$ cat config.mk
export PLATFORM = asap7
export DESIGN_NAME = dual_debounce
export DESIGN_NICKNAME = d
export VERILOG_FILES = /design/src/rtl/dual_debounce_pkg.sv /design/src/rtl/debounce_channel.sv /design/src/rtl/dual_debounce.sv
export SDC_FILE = /design/constraint.sdc
export NUM_CORES = 1
export LEC_CHECK = 0
export ABC_AREA = 1
export BUFFER_PORTS_ARGS = -buffer_cell BUFx4_ASAP7_75t_R
export CAP_MARGIN = 20
export CELL_PAD_IN_SITES_DETAIL_PLACEMENT = 0
export CELL_PAD_IN_SITES_GLOBAL_PLACEMENT = 1
export CORE_ASPECT_RATIO = 0.75
export CORE_MARGIN = 1
export CORE_UTILIZATION = 51
export CORNER = TC
export DETAILED_ROUTE_END_ITERATION = 6
export PLACE_DENSITY_LB_ADDON = 0.1
export SYNTH_ARGS = -nofsm -noshare
export SYNTH_HDL_FRONTEND = slang
export SYNTH_SLANG_ARGS = --single-unit
$ cat constraint.sdc
# times in ps, capacitances in fF
create_clock -name clk -period 810 [get_ports clk]
set_input_delay 121.5 -clock clk [delete_from_list [all_inputs] [get_ports clk]]
set_output_delay 121.5 -clock clk [all_outputs]
set_load 2 [all_outputs]
$ cat src/rtl/dual_debounce_pkg.sv
// Shared types and defaults for the two-channel debouncer.
// Holds the per-channel FSM state type and the saturating glitch-count helper.
package dual_debounce_pkg;

  localparam int DEFAULT_SYNC_STAGES     = 2;
  localparam int DEFAULT_DEBOUNCE_CYCLES = 16;
  localparam int GLITCH_W                = 8;

  typedef enum logic [1:0] {
    STABLE_LO = 2'd0,
    PEND_HI   = 2'd1,
    STABLE_HI = 2'd2,
    PEND_LO   = 2'd3
  } db_state_e;

  function automatic logic is_stable(input db_state_e st);
    return (st == STABLE_LO) || (st == STABLE_HI);
  endfunction

  // Adds 0..2 glitch events per cycle and clamps at the all-ones value.
  function automatic logic [GLITCH_W-1:0] glitch_add(input logic [GLITCH_W-1:0] cnt,
                                                     input logic [1:0]          inc);
    logic [GLITCH_W:0] sum;
    sum = {1'b0, cnt} + {{(GLITCH_W-1){1'b0}}, inc};
    return sum[GLITCH_W] ? {GLITCH_W{1'b1}} : sum[GLITCH_W-1:0];
  endfunction

endpackage

$ cat src/rtl/debounce_channel.sv
// One debounced channel: synchroniser chain, 4-state FSM with disagreement
// counter, registered level and edge pulses, and a combinational glitch strobe.
module debounce_channel
  import dual_debounce_pkg::*;
#(
  parameter int SYNC_STAGES     = DEFAULT_SYNC_STAGES,
  parameter int DEBOUNCE_CYCLES = DEFAULT_DEBOUNCE_CYCLES
) (
  input  logic clk,
  input  logic rst_n,
  input  logic raw,
  output logic level,
  output logic rise,
  output logic fall,
  output logic glitch,
  output logic stable_next
);

  localparam int            CW   = $clog2(DEBOUNCE_CYCLES + 1);
  localparam logic [CW-1:0] LAST = CW'(DEBOUNCE_CYCLES - 1);

  logic [SYNC_STAGES-1:0] sync_q;
  logic                   s;
  db_state_e              state_q, state_d;
  logic [CW-1:0]          cnt_q, cnt_d;
  logic                   level_d, rise_d, fall_d;
  logic                   pending, disagree, done;

  // The raw pin is asynchronous; only the last stage of this chain is trusted.
  // NOTE: every clocked block uses non-blocking assignments so all flops
  // sample the pre-edge values and simulation order cannot change behaviour.
  always_ff @(posedge clk or negedge rst_n) begin
    if (!rst_n) sync_q <= '0;
    else        sync_q <= {sync_q[SYNC_STAGES-2:0], raw};
  end

  assign s        = sync_q[SYNC_STAGES-1];
  assign pending  = (state_q == PEND_HI) || (state_q == PEND_LO);
  assign disagree = s ^ level;
  assign done     = disagree && (cnt_q == LAST);

  always_ff @(posedge clk or negedge rst_n) begin
    if (!rst_n) begin
      state_q <= STABLE_LO;
      cnt_q   <= '0;
      level   <= 1'b0;
      rise    <= 1'b0;
      fall    <= 1'b0;
    end else begin
      state_q <= state_d;
      cnt_q   <= cnt_d;
      level   <= level_d;
      rise    <= rise_d;
      fall    <= fall_d;
    end
  end

  // NOTE: each combinational output gets a default before the case so no
  // path leaves it unassigned, which would otherwise infer a latch.
  always_comb begin
    state_d = state_q;
    cnt_d   = '0;
    case (state_q)
      STABLE_LO: if (s) begin
        state_d = PEND_HI;
        cnt_d   = CW'(1);
      end
      STABLE_HI: if (!s) begin
        state_d = PEND_LO;
        cnt_d   = CW'(1);
      end
      PEND_HI, PEND_LO: begin
        if (!disagree)
          state_d = (state_q == PEND_HI) ? STABLE_LO : STABLE_HI;
        else if (done)
          state_d = (state_q == PEND_HI) ? STABLE_HI : STABLE_LO;
        else
          cnt_d = cnt_q + CW'(1);
      end
      default: state_d = STABLE_LO;
    endcase
  end

  // Pulses are computed here and registered, so they appear together with the
  // updated level for exactly one cycle.
  always_comb begin
    rise_d      = pending && done && !level;
    fall_d      = pending && done &&  level;
    level_d     = level ^ (pending && done);
    glitch      = pending && !disagree;
    stable_next = is_stable(state_d);
  end

endmodule

$ cat src/rtl/dual_debounce.sv
// Two independent debounced inputs feeding a downstream boolean stage, with a
// shared saturating glitch counter and a registered both-settled flag.
module dual_debounce
  import dual_debounce_pkg::*;
#(
  parameter int SYNC_STAGES     = DEFAULT_SYNC_STAGES,
  parameter int DEBOUNCE_CYCLES = DEFAULT_DEBOUNCE_CYCLES
) (
  input  logic                clk,
  input  logic                rst_n,
  input  logic                raw1,
  input  logic                raw2,
  input  logic                clr_glitch,
  output logic                in1,
  output logic                in2,
  output logic                rise1,
  output logic                fall1,
  output logic                rise2,
  output logic                fall2,
  output logic                settled,
  output logic [GLITCH_W-1:0] glitch_cnt
);

  logic glitch1, glitch2;
  logic stable1, stable2;

  debounce_channel #(
    .SYNC_STAGES    (SYNC_STAGES),
    .DEBOUNCE_CYCLES(DEBOUNCE_CYCLES)
  ) u_ch1 (
    .clk        (clk),
    .rst_n      (rst_n),
    .raw        (raw1),
    .level      (in1),
    .rise       (rise1),
    .fall       (fall1),
    .glitch     (glitch1),
    .stable_next(stable1)
  );

  debounce_channel #(
    .SYNC_STAGES    (SYNC_STAGES),
    .DEBOUNCE_CYCLES(DEBOUNCE_CYCLES)
  ) u_ch2 (
    .clk        (clk),
    .rst_n      (rst_n),
    .raw        (raw2),
    .level      (in2),
    .rise       (rise2),
    .fall       (fall2),
    .glitch     (glitch2),
    .stable_next(stable2)
  );

  // Clear has priority over any glitch arriving on the same edge.
  always_ff @(posedge clk or negedge rst_n) begin
    if (!rst_n) begin
      glitch_cnt <= '0;
      settled    <= 1'b1;
    end else begin
      glitch_cnt <= clr_glitch ? '0
                  : glitch_add(glitch_cnt, {1'b0, glitch1} + {1'b0, glitch2});
      settled    <= stable1 && stable2;
    end
  end

endmodule
### Word level (Yosys, flattened, before mapping)

Index checks and enable logic that the tools add are counted.

| word-level totals | value |
|---|---|
| flip-flop bits (word level) | 33 |
| bits of input ports | 5 |

| operators by class | value |
|---|---|
| add/sub/neg operators | 4 |
| eq/ne operators | 10 |
| muxes and demuxes | 26 |
| bitwise gates (word level) | 4 |
| reductions and logical operators | 25 |

Operators with widths:

| kind | number |
|---|---|
| case mux 5 bit (3 select lines) | 2 |
| 2-to-1 mux 2 bit | 12 |
| 2-to-1 mux 5 bit | 4 |
| 2-to-1 mux 8 bit | 2 |
| == test 2 bit (second input constant) | 6 |
| case mux 2 bit (3 select lines) | 2 |
| logical AND 1 bit | 11 |
| adder 5 x 1 -> 5 bit (second input constant) | 2 |
| == test 5 x 4 -> 1 bit (second input constant) | 2 |
| adder 8 x 2 -> 9 bit | 1 |
| zero test 2 bit | 4 |
| == test 2 x 1 -> 1 bit (second input constant) | 2 |
| zero test 1 bit | 4 |
| logical OR 1 bit | 4 |
| 2-to-1 mux 1 bit | 4 |
| OR reduction 2 bit | 2 |
| XOR 1 bit | 4 |
| adder 1 x 1 -> 2 bit | 1 |

### Depth between registers and ports, before layout

Gate-level depths: netlist of the first run.

| depth | value |
|---|---|
| word-level depth | 8 |
| mapped depth | 8 |
| gate-level depth less buffers | 8 |

### Cells and area by module

From an unflattened synthesis of the first run, not the netlist that was laid out.

| second synthesis, totals | value |
|---|---|
| cells, all modules | 163 |
| area, all modules | 25.194 um2 |

Modules (own cells, without submodules):

| module | times used | cells an instance | area an instance (um2) |
|---|---|---|---|
| debounce_channel | 2 | 52 | 8.529 |
| dual_debounce | 1 | 59 | 8.136 |

### Worst setup path before layout of the first run

No wires, ideal clock.

| timing path | value |
|---|---|
| path type | reg2reg |
| start | register u_ch2.level |
| end | register glitch_cnt[5] |
| library setup time | 20.3 ps |
| arrival | 306.5 ps |
| required time | 789.7 ps |
| path slack | 483.2 ps |
| cell stages (with the launch flop) | 9 |
| buffers on the path | 0 |
| clock period less this slack | 326.8 ps |
| path through | DFFASRHQNx1 > XNOR2x1 > AND2x2 > FAx1 > NOR2x1 > NAND3x1 > NOR2x2 > AND2x2 > NOR2x1 |

| between the ends | value |
|---|---|
| longest elaborated chain between the ends | 7 |

RTL lines:

| what | RTL line | text |
|---|---|---|
| from (decl) | debounce_channel.sv:12 | `output logic level,` |
| from (signal assigned) | debounce_channel.sv:52 | `level <= level_d;` |
| XOR 1 bit | debounce_channel.sv:39 | `assign disagree = s ^ level;` |
| zero test 1 bit | - |  |
| logical AND 1 bit | debounce_channel.sv:90 | `glitch = pending && !disagree;` |
| adder 1 x 1 -> 2 bit | dual_debounce.sv:62 | `: glitch_add(glitch_cnt, {1'b0, glitch1} + {1'b0, glitch2});` |
| adder 8 x 2 -> 9 bit | dual_debounce_pkg.sv:24 | `sum = {1'b0, cnt} + {{(GLITCH_W-1){1'b0}}, inc};` |
| 2-to-1 mux 8 bit | dual_debounce_pkg.sv:25 | `return sum[GLITCH_W] ? {GLITCH_W{1'b1}} : sum[GLITCH_W-1:0];` |
| 2-to-1 mux 8 bit | dual_debounce.sv:61 | `glitch_cnt <= clr_glitch ? '0` |
| to (signal assigned) | dual_debounce.sv:61 |  |
| to (decl) | dual_debounce.sv:21 | `output logic [GLITCH_W-1:0] glitch_cnt` |

No other way between the ends.

### Worst setup path in the final report of the first run

Same ends and word-level chain as after synthesis.

==> results of run 1 <==
-- cells by family after synthesis --
kind of cell             Yosys count
flip-flops                        33
buffers and inverters             39
AO/OA/AOI/OAI                     24
XOR/XNOR                           5
adder cells (fa/ha/maj)            1
AND/OR/NAND/NOR                   52
other                              1
-- layer usage --
layer | vias up | wire length [µm]
M1 | 544 | -
M2 | 720 | 117
M3 | 72 | 154
M4 | 13 | 32
M5 | 0 | 8
M6 | 0 | 0
M7 | - | 0
-- worst reg2reg max path, stage by stage (launching register included) --
cell and delay (ps):
DFFASRHQNx1 87, XNOR2x1 38, AND2x2 28, FAx1 31
NOR2x1 32, NAND3x1 43, NOR2x2 30, AND2x2 29
NOR2x1 11
-- layout make-up --
class,instances,area [µm²],share of cell area
Clock buffer,7,0.6124,0.02100
Clock inverter,1,0.07290,0.002500
Inverter,38,1.750,0.06000
Multi-Input combinational cell,82,9.608,0.3295
Sequential cell,33,12.51,0.4290
Tap cell,42,1.225,0.04200
Tie cell,33,1.443,0.04950
Timing Repair Buffer,19,1.939,0.06650
-- cells in the final DEF (no fill, tap or decap) --
cell type / Yosys / routed
TIEHIx1: 1 / 33
AOI21x1: 11 / 11
NOR2x1: 10 / 10
XNOR2x1: 2 / 2
INVx2: 3 / 3
NOR2x2: 5 / 5
BUFx2: 1 / 6
INVx3: 0 / 1
NOR3x1: 5 / 5
AO21x1: 6 / 6
XOR2x2: 2 / 2
NOR3x2: 1 / 1
INVx4: 1 / 1
OAI21x1: 7 / 7
AND2x2: 3 / 3
AND3x1: 10 / 10
NAND3x1: 5 / 5
NAND2x2: 3 / 3
XNOR2x2: 1 / 1
NAND2x1: 10 / 10
DFFASRHQNx1: 33 / 33
BUFx8: 0 / 1
BUFx4: 0 / 19
INVx1: 34 / 34
FAx1: 1 / 1
-- Yosys cell counts, drive strengths merged --
cell type  instances
BUF                1
INV               38
AO21               6
XNOR2              3
NOR3               6
AOI21             11
AND2               3
DFFASRHQN         33
AND3              10
TIEHI              1
NOR2              15
NAND3              5
OAI21              7
FA                 1
NAND2             13
XOR2               2
-- per-stage QoR --
stage,std cells,worst slack (ps)
2_1_floorplan,187,483.2
3_3_place_gp,247,476.3
3_5_place_dp,247,467.8
4_1_cts,255,464.7
5_1_grt,255,454.7
6_report,255,467.4
-- registers in the layout (all words and copies together) (netlist names) --
name,flops
u_ch2.fall,1
glitch_cnt,8
u_ch2.state_q,2
u_ch1.level,1
u_ch2.cnt_q,5
u_ch2.sync_q,2
u_ch1.sync_q,2
u_ch1.cnt_q,5
u_ch1.state_q,2
settled,1
u_ch2.rise,1
u_ch1.fall,1
u_ch1.rise,1
u_ch2.level,1
-- power groups by stage --
stage / logic [W] / registers [W] / clock network, W
2_1_floorplan: 0.0000112 / 0.0000364 / 0
3_3_place_gp: 0.0000147 / 0.0000366 / 0
3_5_place_dp: 0.0000148 / 0.0000367 / 0
4_1_cts: 0.0000148 / 0.0000356 / 0.0000284
5_1_grt: 0.0000157 / 0.0000357 / 0.0000296
6_report: 0.0000147 / 0.0000356 / 0.0000276
-- how the worst max path moves through the flow --
stage / end / slack (ps) / cells after the start
4_1_cts: glitch_cnt[5]$_DFF_PN0_ / 465 / 8
5_1_grt: glitch_cnt[5]$_DFF_PN0_ / 455 / 8
3_3_place_gp: glitch_cnt[5]$_DFF_PN0_ / 476 / 8
3_5_place_dp: glitch_cnt[5]$_DFF_PN0_ / 468 / 8
6_report: glitch_cnt[5]$_DFF_PN0_ / 467 / 8
2_1_floorplan: glitch_cnt[5]$_DFF_PN0_ / 483 / 8
==> flow_metrics.tcl, run 1 <==
set metrics [dict create \
    r2r_slack_ps 467 \
    slew_violations 0 \
    vias_per_cell 5.290 \
    grtUsagem2 0.1212 \
    hp-start "u_ch1.sync_q[0]$_DFF_PN0_" \
    cp.required_ps 845 \
    period_needed_ps 342.6 \
    grt_pass1_wl_um 576 \
    die_h_um 7.939 \
    drive_gt1_frac 0.2160 \
    die_w_um 9.918 \
    synth_comb_area_leader "simple AND/OR/NAND/NOR gates" \
    worstMarginPinSlew_ps 81.13 \
    min_path_cells 1 \
    p_clk_frac 0.355 \
    synth_area_leaders "DFFASRHQNx1 (52%), INVx1 (6.2%), AOI21x1 (5.3%), AND3x1 (3.6%), NAND2x1 (3.6%)" \
    gp_congestion 0.5607 \
    cts_setup_buffers 0 \
    setup_tns_ps 0 \
    root_buffer "BUFx2" \
    port_buffers 19 \
    setup_violations 0 \
    whs_ps 43.28 \
    utilization 0.6523 \
    ctsHtreeMaxLevel 2 \
    outcome "finished clean" \
    core_area_um2 44.70 \
    ctsResizeCount 0 \
    p_seq_frac 0.457 \
    ant_nets 0 \
    avgRoutedWirePerCell_um 1.220 \
    fill_cells 240 \
    clockBufferDepth 2 \
    hold_viol 0 \
    crit_family "simple AND/OR/NAND/NOR gates" \
    dp_hpwl_um 253 \
    drt_iter0_drc 10 \
    ys_warn_count 1 \
    ys_seq_area_frac 0.5216 \
    synthXorXnorAreaFrac 0.03465 \
    final_cell_area_um2 29.16 \
    drc 0 \
    critPathBufInv 0 \
    timing.rr.end "glitch_cnt[5]$_DFF_PN0_" \
    first_pass_iters 3 \
    top_usage_layer "M2" \
    switching_share 0.3472 \
    std_cell_rows 21 \
    grt_start_max_net_pins 34 \
    grt_setup_unrepaired "no" \
    drt-total-wl_um 311 \
    die_area_um2 78.74 \
    avgSynthCellArea_um2 0.1547 \
    synth_area_um2 23.98 \
    internal-power_w 0.00005082 \
    max_freq_ghz 2.919 \
    cts_buffers 5 \
    critPathKind "reg2reg" \
    relSlewSlack 0.7465 \
    hp-class "reg2reg" \
    cts_hold_buf 0 \
    insertion_delay_ps 51 \
    track_usage 0.05747 \
    finalNetCount 218 \
    grtUsagem4 0.02482 \
    crit_fanout 5 \
    crit_path_start_kind "flip-flop" \
    grt-ovfl-total 0 \
    ir_drop_mv 1.073 \
    slowest_stage "DFFASRHQNx1" \
    clock-sinks 33 \
    comb_power_share 0.189 \
    slowest_delay_ps 87 \
    syn_inst 155 \
    endpoint_kind "flip-flop" \
    whs_endpoint "u_ch1.sync_q[1]$_DFF_PN0_" \
    max_cap_viol_count 0 \
    regToRegStartpoint "u_ch2.level$_DFF_PN0_" \
    start_util 0.5365 \
    cp-startpoint "u_ch2.level$_DFF_PN0_" \
    synthSimpleGateAreaFrac 0.2480 \
    post-route-period-util 0.4229 \
    cts_tree "done" \
    dpl_cell_area_um2 28.47 \
    io_pins 20 \
    p_leak_nw 19.00 \
    worstRegToRegCells 8 \
    antenna_cells 0 \
    pwr_density_cell_nw_per_um2 2671 \
    crit_chain "XNOR2x1 > AND2x2 > FAx1 > NOR2x1 > NAND3x1 > NOR2x2 > AND2x2 > NOR2x1" \
    clk_pin_slew_ps 30 \
    clock-skew-final_ps 5.114 \
    ys_seq_elements 33 \
    num_vias 1349 \
    netlist.area_leader.share 0.5216 \
    ys_types 22 \
    use_m3 0.1179 \
    arrival_ps 377 \
    grt_pass1_vias 1419 \
    synth_area_leader_cell "DFFASRHQNx1" \
    fin_total_pwr_w 0.00007788 \
    synth_adder_area_share 0.008511 \
    synth_compound_area_frac 0.1094 \
    netSwitchingPower_w 0.00002705 \
    area_growth_pct 21.58 \
]
Power figures use the tool's default switching activity.
==> run 2, diff against run 1 <==
- ABC_AREA: 1 -> 0
- CORE_UTILIZATION: 51 -> 43
- clock period: 810 -> 310 ps (I/O delays scaled with it)
==> run 2 against run 1 <==
  * Clock power grew to 2.6 times the previous value
  * Sequential cell count stayed put
  * Register-to-register slack worse by 460 ps
  * Final cell count fell by 5.9%
  * Wire length down 3.5%
  * Sequential share of layout area rose by 2.6 points
  * Critical path depth down 1
  * Sequential power grew to 2.6 times the previous value
  * Clock skew increased by 1.3 ps
  * Synthesized cell count down 19%
  * Largest cell class unchanged
  * Largest power group unchanged
==> flow_metrics.tcl, run 2 <==
set metrics [dict create \
    seq_area_um2 12.51 \
    wl_m3_um 139 \
    critPathKind "reg2reg" \
    ys_warn_count 1 \
    std_cell_rows 22 \
    start_util 0.4427 \
    endpoint_kind "flip-flop" \
    worstMarginPinSlew_ps 80.18 \
    utilization 0.5750 \
    arrival_ps 335 \
    fill_cells 267 \
    antenna_cells 0 \
    crit_fanout 5 \
    vias_per_cell 5.296 \
    track_usage 0.05138 \
    pwr_density_cell_nw_per_um2 7409 \
    crit_chain "XNOR2x2 > AND2x4 > FAx1 > OR3x1 > OR4x1 > OR3x2 > AOI21x1" \
    finalNetCount 201 \
    largest_register_ffs 8 \
    gp_congestion 0.5476 \
    area_growth_pct 29.91 \
    cts_tree "done" \
    ys_types 20 \
    dpl_cell_area_um2 26.64 \
    max_freq_ghz 3.290 \
    clock-skew-final_ps 6.404 \
    wl_m2_um 125 \
    max_cap_viol_count 0 \
    cts_setup_buffers 0 \
    synthArstFlopShare 1.000 \
    crit_path_start_kind "flip-flop" \
    slowest_stage "DFFASRHQNx1" \
    insertion_delay_ps 51 \
    ys_seq_area_frac 0.5913 \
    outcome "finished clean" \
    worstRegToRegCells 7 \
    io_pins 20 \
    netlist.area_leader.share 0.5913 \
    timing.rr.end "glitch_cnt[3]$_DFF_PN0_" \
    die_area_um2 81.54 \
    p_leak_nw 19.57 \
    ys_seq_elements 33 \
    instances_no_fill 240 \
    cp.required_ps 341 \
    syn_inst 126 \
    top_register "glitch_cnt" \
    layout_common_cells "DFFASRHQNx1 (33), TIEHIx1 (33), INVx1 (22)" \
    port_buffers 19 \
    avgRoutedWirePerCell_um 1.250 \
    root_buffer "BUFx2" \
    grt_pass1_wl_um 532 \
    first_pass_iters 2 \
    die_w_um 10.10 \
    post-synth-top-count-cell "DFFASRHQNx1" \
    grt_start_max_net_pins 34 \
    hp-class "in2async" \
    clockBufferDepth 2 \
    r2r_slack_ps 6 \
    drive_gt1_frac 0.3265 \
    maxUsedRoutingLayer "M5" \
    setup_violations 0 \
    dp_hpwl_um 236.6 \
    synth_area_um2 21.16 \
    ant_nets 0 \
    drt_iter0_drc 16 \
    regToRegStartpoint "u_ch2.level$_DFF_PN0_" \
    dr_wl_m4_um 25 \
    clock-sinks 33 \
    ys_dominant_reg_cell "DFFASRHQNx1" \
    synth_area_leader_cell "DFFASRHQNx1" \
    slowest_delay_ps 72 \
    avgSynthCellArea_um2 0.1679 \
    cts_buffers 5 \
    relSlewSlack 0.7494 \
    period_needed_ps 303.9 \
    num_vias 1271 \
    ctsHtreeMaxLevel 2 \
    synthTopCellsByCount "DFFASRHQNx1 (33), INVx1 (22), AND3x1 (8)" \
    core_area_um2 47.79 \
    synth_area_leaders "DFFASRHQNx1 (59%), XNOR2x2 (5.3%), INVx1 (4.5%), XOR2x2 (4.5%), AND3x1 (3.3%)" \
    slew_violations 0 \
    drc 0 \
    grt_setup_unrepaired "yes" \
    drt-total-wl_um 300 \
    hold_viol 0 \
    reg_top3 "glitch_cnt (8), u_ch1.cnt_q (5), u_ch2.cnt_q (5)" \
    grt_pass1_vias 1216 \
    die_h_um 8.074 \
    final_cell_area_um2 27.48 \
    multi_input_area_um2 7.552 \
    grt-ovfl-total 0 \
    clk_pin_slew_ps 34 \
    dp_cells 230 \
    ir_drop_mv 2.243 \
    post-route-period-util 0.9804 \
]
run 2: cell count changes after synthesis, moves of 4 or more:
cell     delta
AOI21x1     -6
INVx1      -12
NAND2x1     -6
NAND3x1     -5
NOR2x2      -5
NOR3x1      -5
OR3x1       +7
XNOR2x2     +6
XOR2x2      +4
run 2: metrics by stage:
step / total power, W / hold slack [ps] / TNS [ps] / worst slack [ps]
2_1_floorplan: 0.0001198 / 19.83 / -162.1 / -32.42
6_report: 0.0002036 / 4.159 / 0 / 6.071
3_3_place_gp: 0.0001329 / 46.69 / 0 / 6.036
4_1_cts: 0.0002051 / 4.503 / 0 / 2.322
3_5_place_dp: 0.0001332 / 47.53 / 0 / 0.5062
5_1_grt: 0.0002113 / 2.000 / -11.96 / -2.974
run 2: power breakdown:
part / internal [W] / switching (W)
Clock: 0.0000316 / 0.0000414
Combinational: 0.0000196 / 0.0000190
Sequential: 0.0000864 / 0.00000552
run 2: per-layer routing:
layer | vias up | track usage
M7 | - | 0
M6 | 0 | 0
M5 | 0 | 0.01918
M4 | 16 | 0.02393
M3 | 58 | 0.09129
M2 | 704 | 0.1207
M1 | 493 | -
run 2: how the worst max path moves through the flow:
stage	from	end	depth (start not counted)
detailed placement	u_ch2.sync_q[1]$_DFF_PN0_	glitch_cnt[3]$_DFF_PN0_	7
global route	u_ch2.level$_DFF_PN0_	glitch_cnt[2]$_DFF_PN0_	7
finish	u_ch2.level$_DFF_PN0_	glitch_cnt[3]$_DFF_PN0_	7
CTS	u_ch2.level$_DFF_PN0_	glitch_cnt[3]$_DFF_PN0_	7
floorplan	u_ch2.level$_DFF_PN0_	glitch_cnt[0]$_DFF_PN0_	8
global placement	u_ch2.level$_DFF_PN0_	glitch_cnt[4]$_DFF_PN0_	7
run 2: logic make-up after synthesis:
logic type,synth area share
flip-flops,0.5913
other,0.002068
AO/OA/AOI/OAI,0.08339
buffers and inverters,0.05582
adder cells (fa/ha/maj),0.009649
XOR/XNOR,0.09855
AND/OR/NAND/NOR,0.1592
run 2: repair_timing:
action | in CTS | in global routing
setup endpoints to repair | 5 | 6
resized for setup | 1 | 0
pin swaps | 0 | 4
hold endpoints to repair | 2 | 0
hold buffers | 2 | 0
run 2: area by class of cell:
| cell class | count | share of cell area |
|---|---|---|
| Clock buffer | 7 | 0.02228 |
| Timing Repair Buffer | 32 | 0.1109 |
| Inverter | 22 | 0.03501 |
| Tap cell | 44 | 0.04668 |
| Sequential cell | 33 | 0.4552 |
| Clock inverter | 1 | 0.002653 |
| Tie cell | 33 | 0.05252 |
| Multi-Input combinational cell | 68 | 0.2748 |
run 2: worst max-delay path: cells and delay by family, from the launching register on:
family / cells / cell delay, ps
XOR/XNOR: 1 / 36
AO/OA/AOI/OAI: 1 / 16
adder cells (fa/ha/maj): 1 / 19
AND/OR/NAND/NOR: 4 / 140
flip-flops: 1 / 72
==> run 3, diff against run 2 <==
- ABC_AREA: 0 -> 1
- HOLD_SLACK_MARGIN: not set -> 10.0
==> run 3 against run 2 <==
  * Global-route usage is 0.27 points higher
  * Sequential cell count is the same
  * Largest cell class unchanged
  * Critical endpoint is now glitch_cnt[5]$_DFF_PN0_
  * Non-clock buffer count increased by 4
  * Wire length is 14% higher
  * Hold slack better by 12 ps
==> flow_metrics.tcl, run 3 (synthesized netlist as in run 1, its figures left out) <==
set metrics [dict create \
    critPathKind "reg2reg" \
    endpoint_kind "flip-flop" \
    die_w_um 10.62 \
    drc 0 \
    crit_fanout 4 \
    die_h_um 8.467 \
    largest_register_ffs 8 \
    vias_per_cell 5.149 \
    layout_commonest_cell "INVx1" \
    insertion_delay_ps 54 \
    max_freq_ghz 3.347 \
    drt_iter0_drc 17 \
    post-route-period-util 0.9639 \
    num_vias 1421 \
    avgRoutedWirePerCell_um 1.243 \
    dp_slack_ps 2.515 \
    final_cell_area_um2 30.75 \
    outcome "finished clean" \
    worstMarginPinSlew_ps 79.62 \
    period_needed_ps 298.8 \
    relSlewSlack 0.7512 \
    grt_setup_unrepaired "no" \
    fin_ws_ps 11.19 \
    clock-skew-final_ps 5.938 \
    reg_top3 "glitch_cnt (8), u_ch1.cnt_q (5), u_ch2.cnt_q (5)" \
    pwr_density_cell_nw_per_um2 6654 \
    clock-sinks 33 \
    root_buffer "BUFx2" \
    grt_pass1_wl_um 597 \
    dpl_cell_area_um2 29.25 \
    utilization 0.5767 \
    cp.required_ps 346 \
    cts_tree "done" \
    grt-ovfl-total 0 \
    grt_pass1_vias 1367 \
    core_area_um2 53.32 \
    io_pins 20 \
    arrival_ps 335 \
    finalNetCount 235 \
    start_util 0.4498 \
    port_buffers 19 \
    clk_pin_slew_ps 34 \
    fill_cells 280 \
    p_leak_nw 21.21 \
    drive_gt1_frac 0.2783 \
    antenna_cells 0 \
    layout_common_cells "INVx1 (34), DFFASRHQNx1 (33), TIEHIx1 (33)" \
    hold_viol 0 \
    slew_violations 0 \
    die_area_um2 89.94 \
    gp_congestion 0.5232 \
    setup_violations 0 \
    regToRegStartpoint "u_ch2.sync_q[1]$_DFF_PN0_" \
    instances_no_fill 276 \
    clockBufferDepth 2 \
    area_growth_pct 28.21 \
    drt-total-wl_um 343 \
    dp_hpwl_um 269.5 \
    ctsHtreeMaxLevel 2 \
    std_cell_rows 23 \
    max_cap_viol_count 0 \
    grt_start_max_net_pins 34 \
    dp_cells 257 \
    ir_drop_mv 2.397 \
    first_pass_iters 2 \
    cp-startpoint "u_ch2.sync_q[1]$_DFF_PN0_" \
    hp-class "in2async" \
    ant_nets 0 \
    cts_buffers 5 \
    top_register "glitch_cnt" \
    crit_path_start_kind "flip-flop" \
    track_usage 0.05412 \
]
[run 3: metrics by stage]
stage,setup TNS [ps],hold WS [ps],total power (W)
detailed placement,0,47.61,0.0001365
CTS,0,16.04,0.0002059
finish,0,15.94,0.0002046
global placement,0,48.20,0.0001359
floorplan,-7.064,19.83,0.0001245
global route,0,14.52,0.0002132
[run 3: worst max-delay path, stage by stage (launching register included)]
cell and delay, ps:
DFFASRHQNx1 76, XNOR2x1 30, AND2x2 25, FAx1 32
NOR2x1 29, NAND3x2 31, NOR2x2 23, AND2x2 26
NOR2x1 10
[run 3: layout make-up]
cell class              count  area [µm²]  area share
flip-flops and latches     33       12.51      0.4068
clock buffers               5      0.3645     0.01185
clock inverters             3      0.2624    0.008535
repair buffers             36       3.339      0.1086
inverters                  38       1.750     0.05690
tie cells                  33       1.443     0.04694
well taps                  46       1.341     0.04362
multi-input cells          82       9.739      0.3167
[run 3: worst paths after layout]
check | end | slack, ps | depth (start not counted)
setup / recovery | glitch_cnt[5]$_DFF_PN0_ | 11 | 8
max in group asynchronous | settled$_DFF_PN1_ | 244 | 2
setup reg to reg | glitch_cnt[5]$_DFF_PN0_ | 11 | 8
hold reg to reg | u_ch2.sync_q[1]$_DFF_PN0_ | 44 | 1
min in group clk | glitch_cnt[7]$_DFF_PN0_ | 27 | 3
hold / removal | glitch_cnt[5]$_DFF_PN0_ | 16 | 2
[run 3: layer usage]
metal | vias to the layer above | wire length (µm) | part of all wire | GRT usage
M1 | 577 | - | - | -
M2 | 786 | 136 | 0.40 | 0.1154
M3 | 44 | 173 | 0.50 | 0.1082
M4 | 14 | 24 | 0.070 | 0.02466
M5 | 0 | 8 | 0.023 | 0.01676
M6 | 0 | 0 | 0 | 0
M7 | - | 0 | 0 | 0
[run 3: where the power goes]
| part | switching (W) | internal, W |
|---|---|---|
| clock | 0.0000477 | 0.0000214 |
| sequential | 0.00000584 | 0.0000862 |
| combinational | 0.0000254 | 0.0000181 |
[run 3: what timing repair did]
item	CTS	global route
hold endpoints to repair	37	0
pin swaps	1	3
hold buffers	6	0
setup buffers	1	4
setup endpoints to repair	1	6
resized for setup	0	0
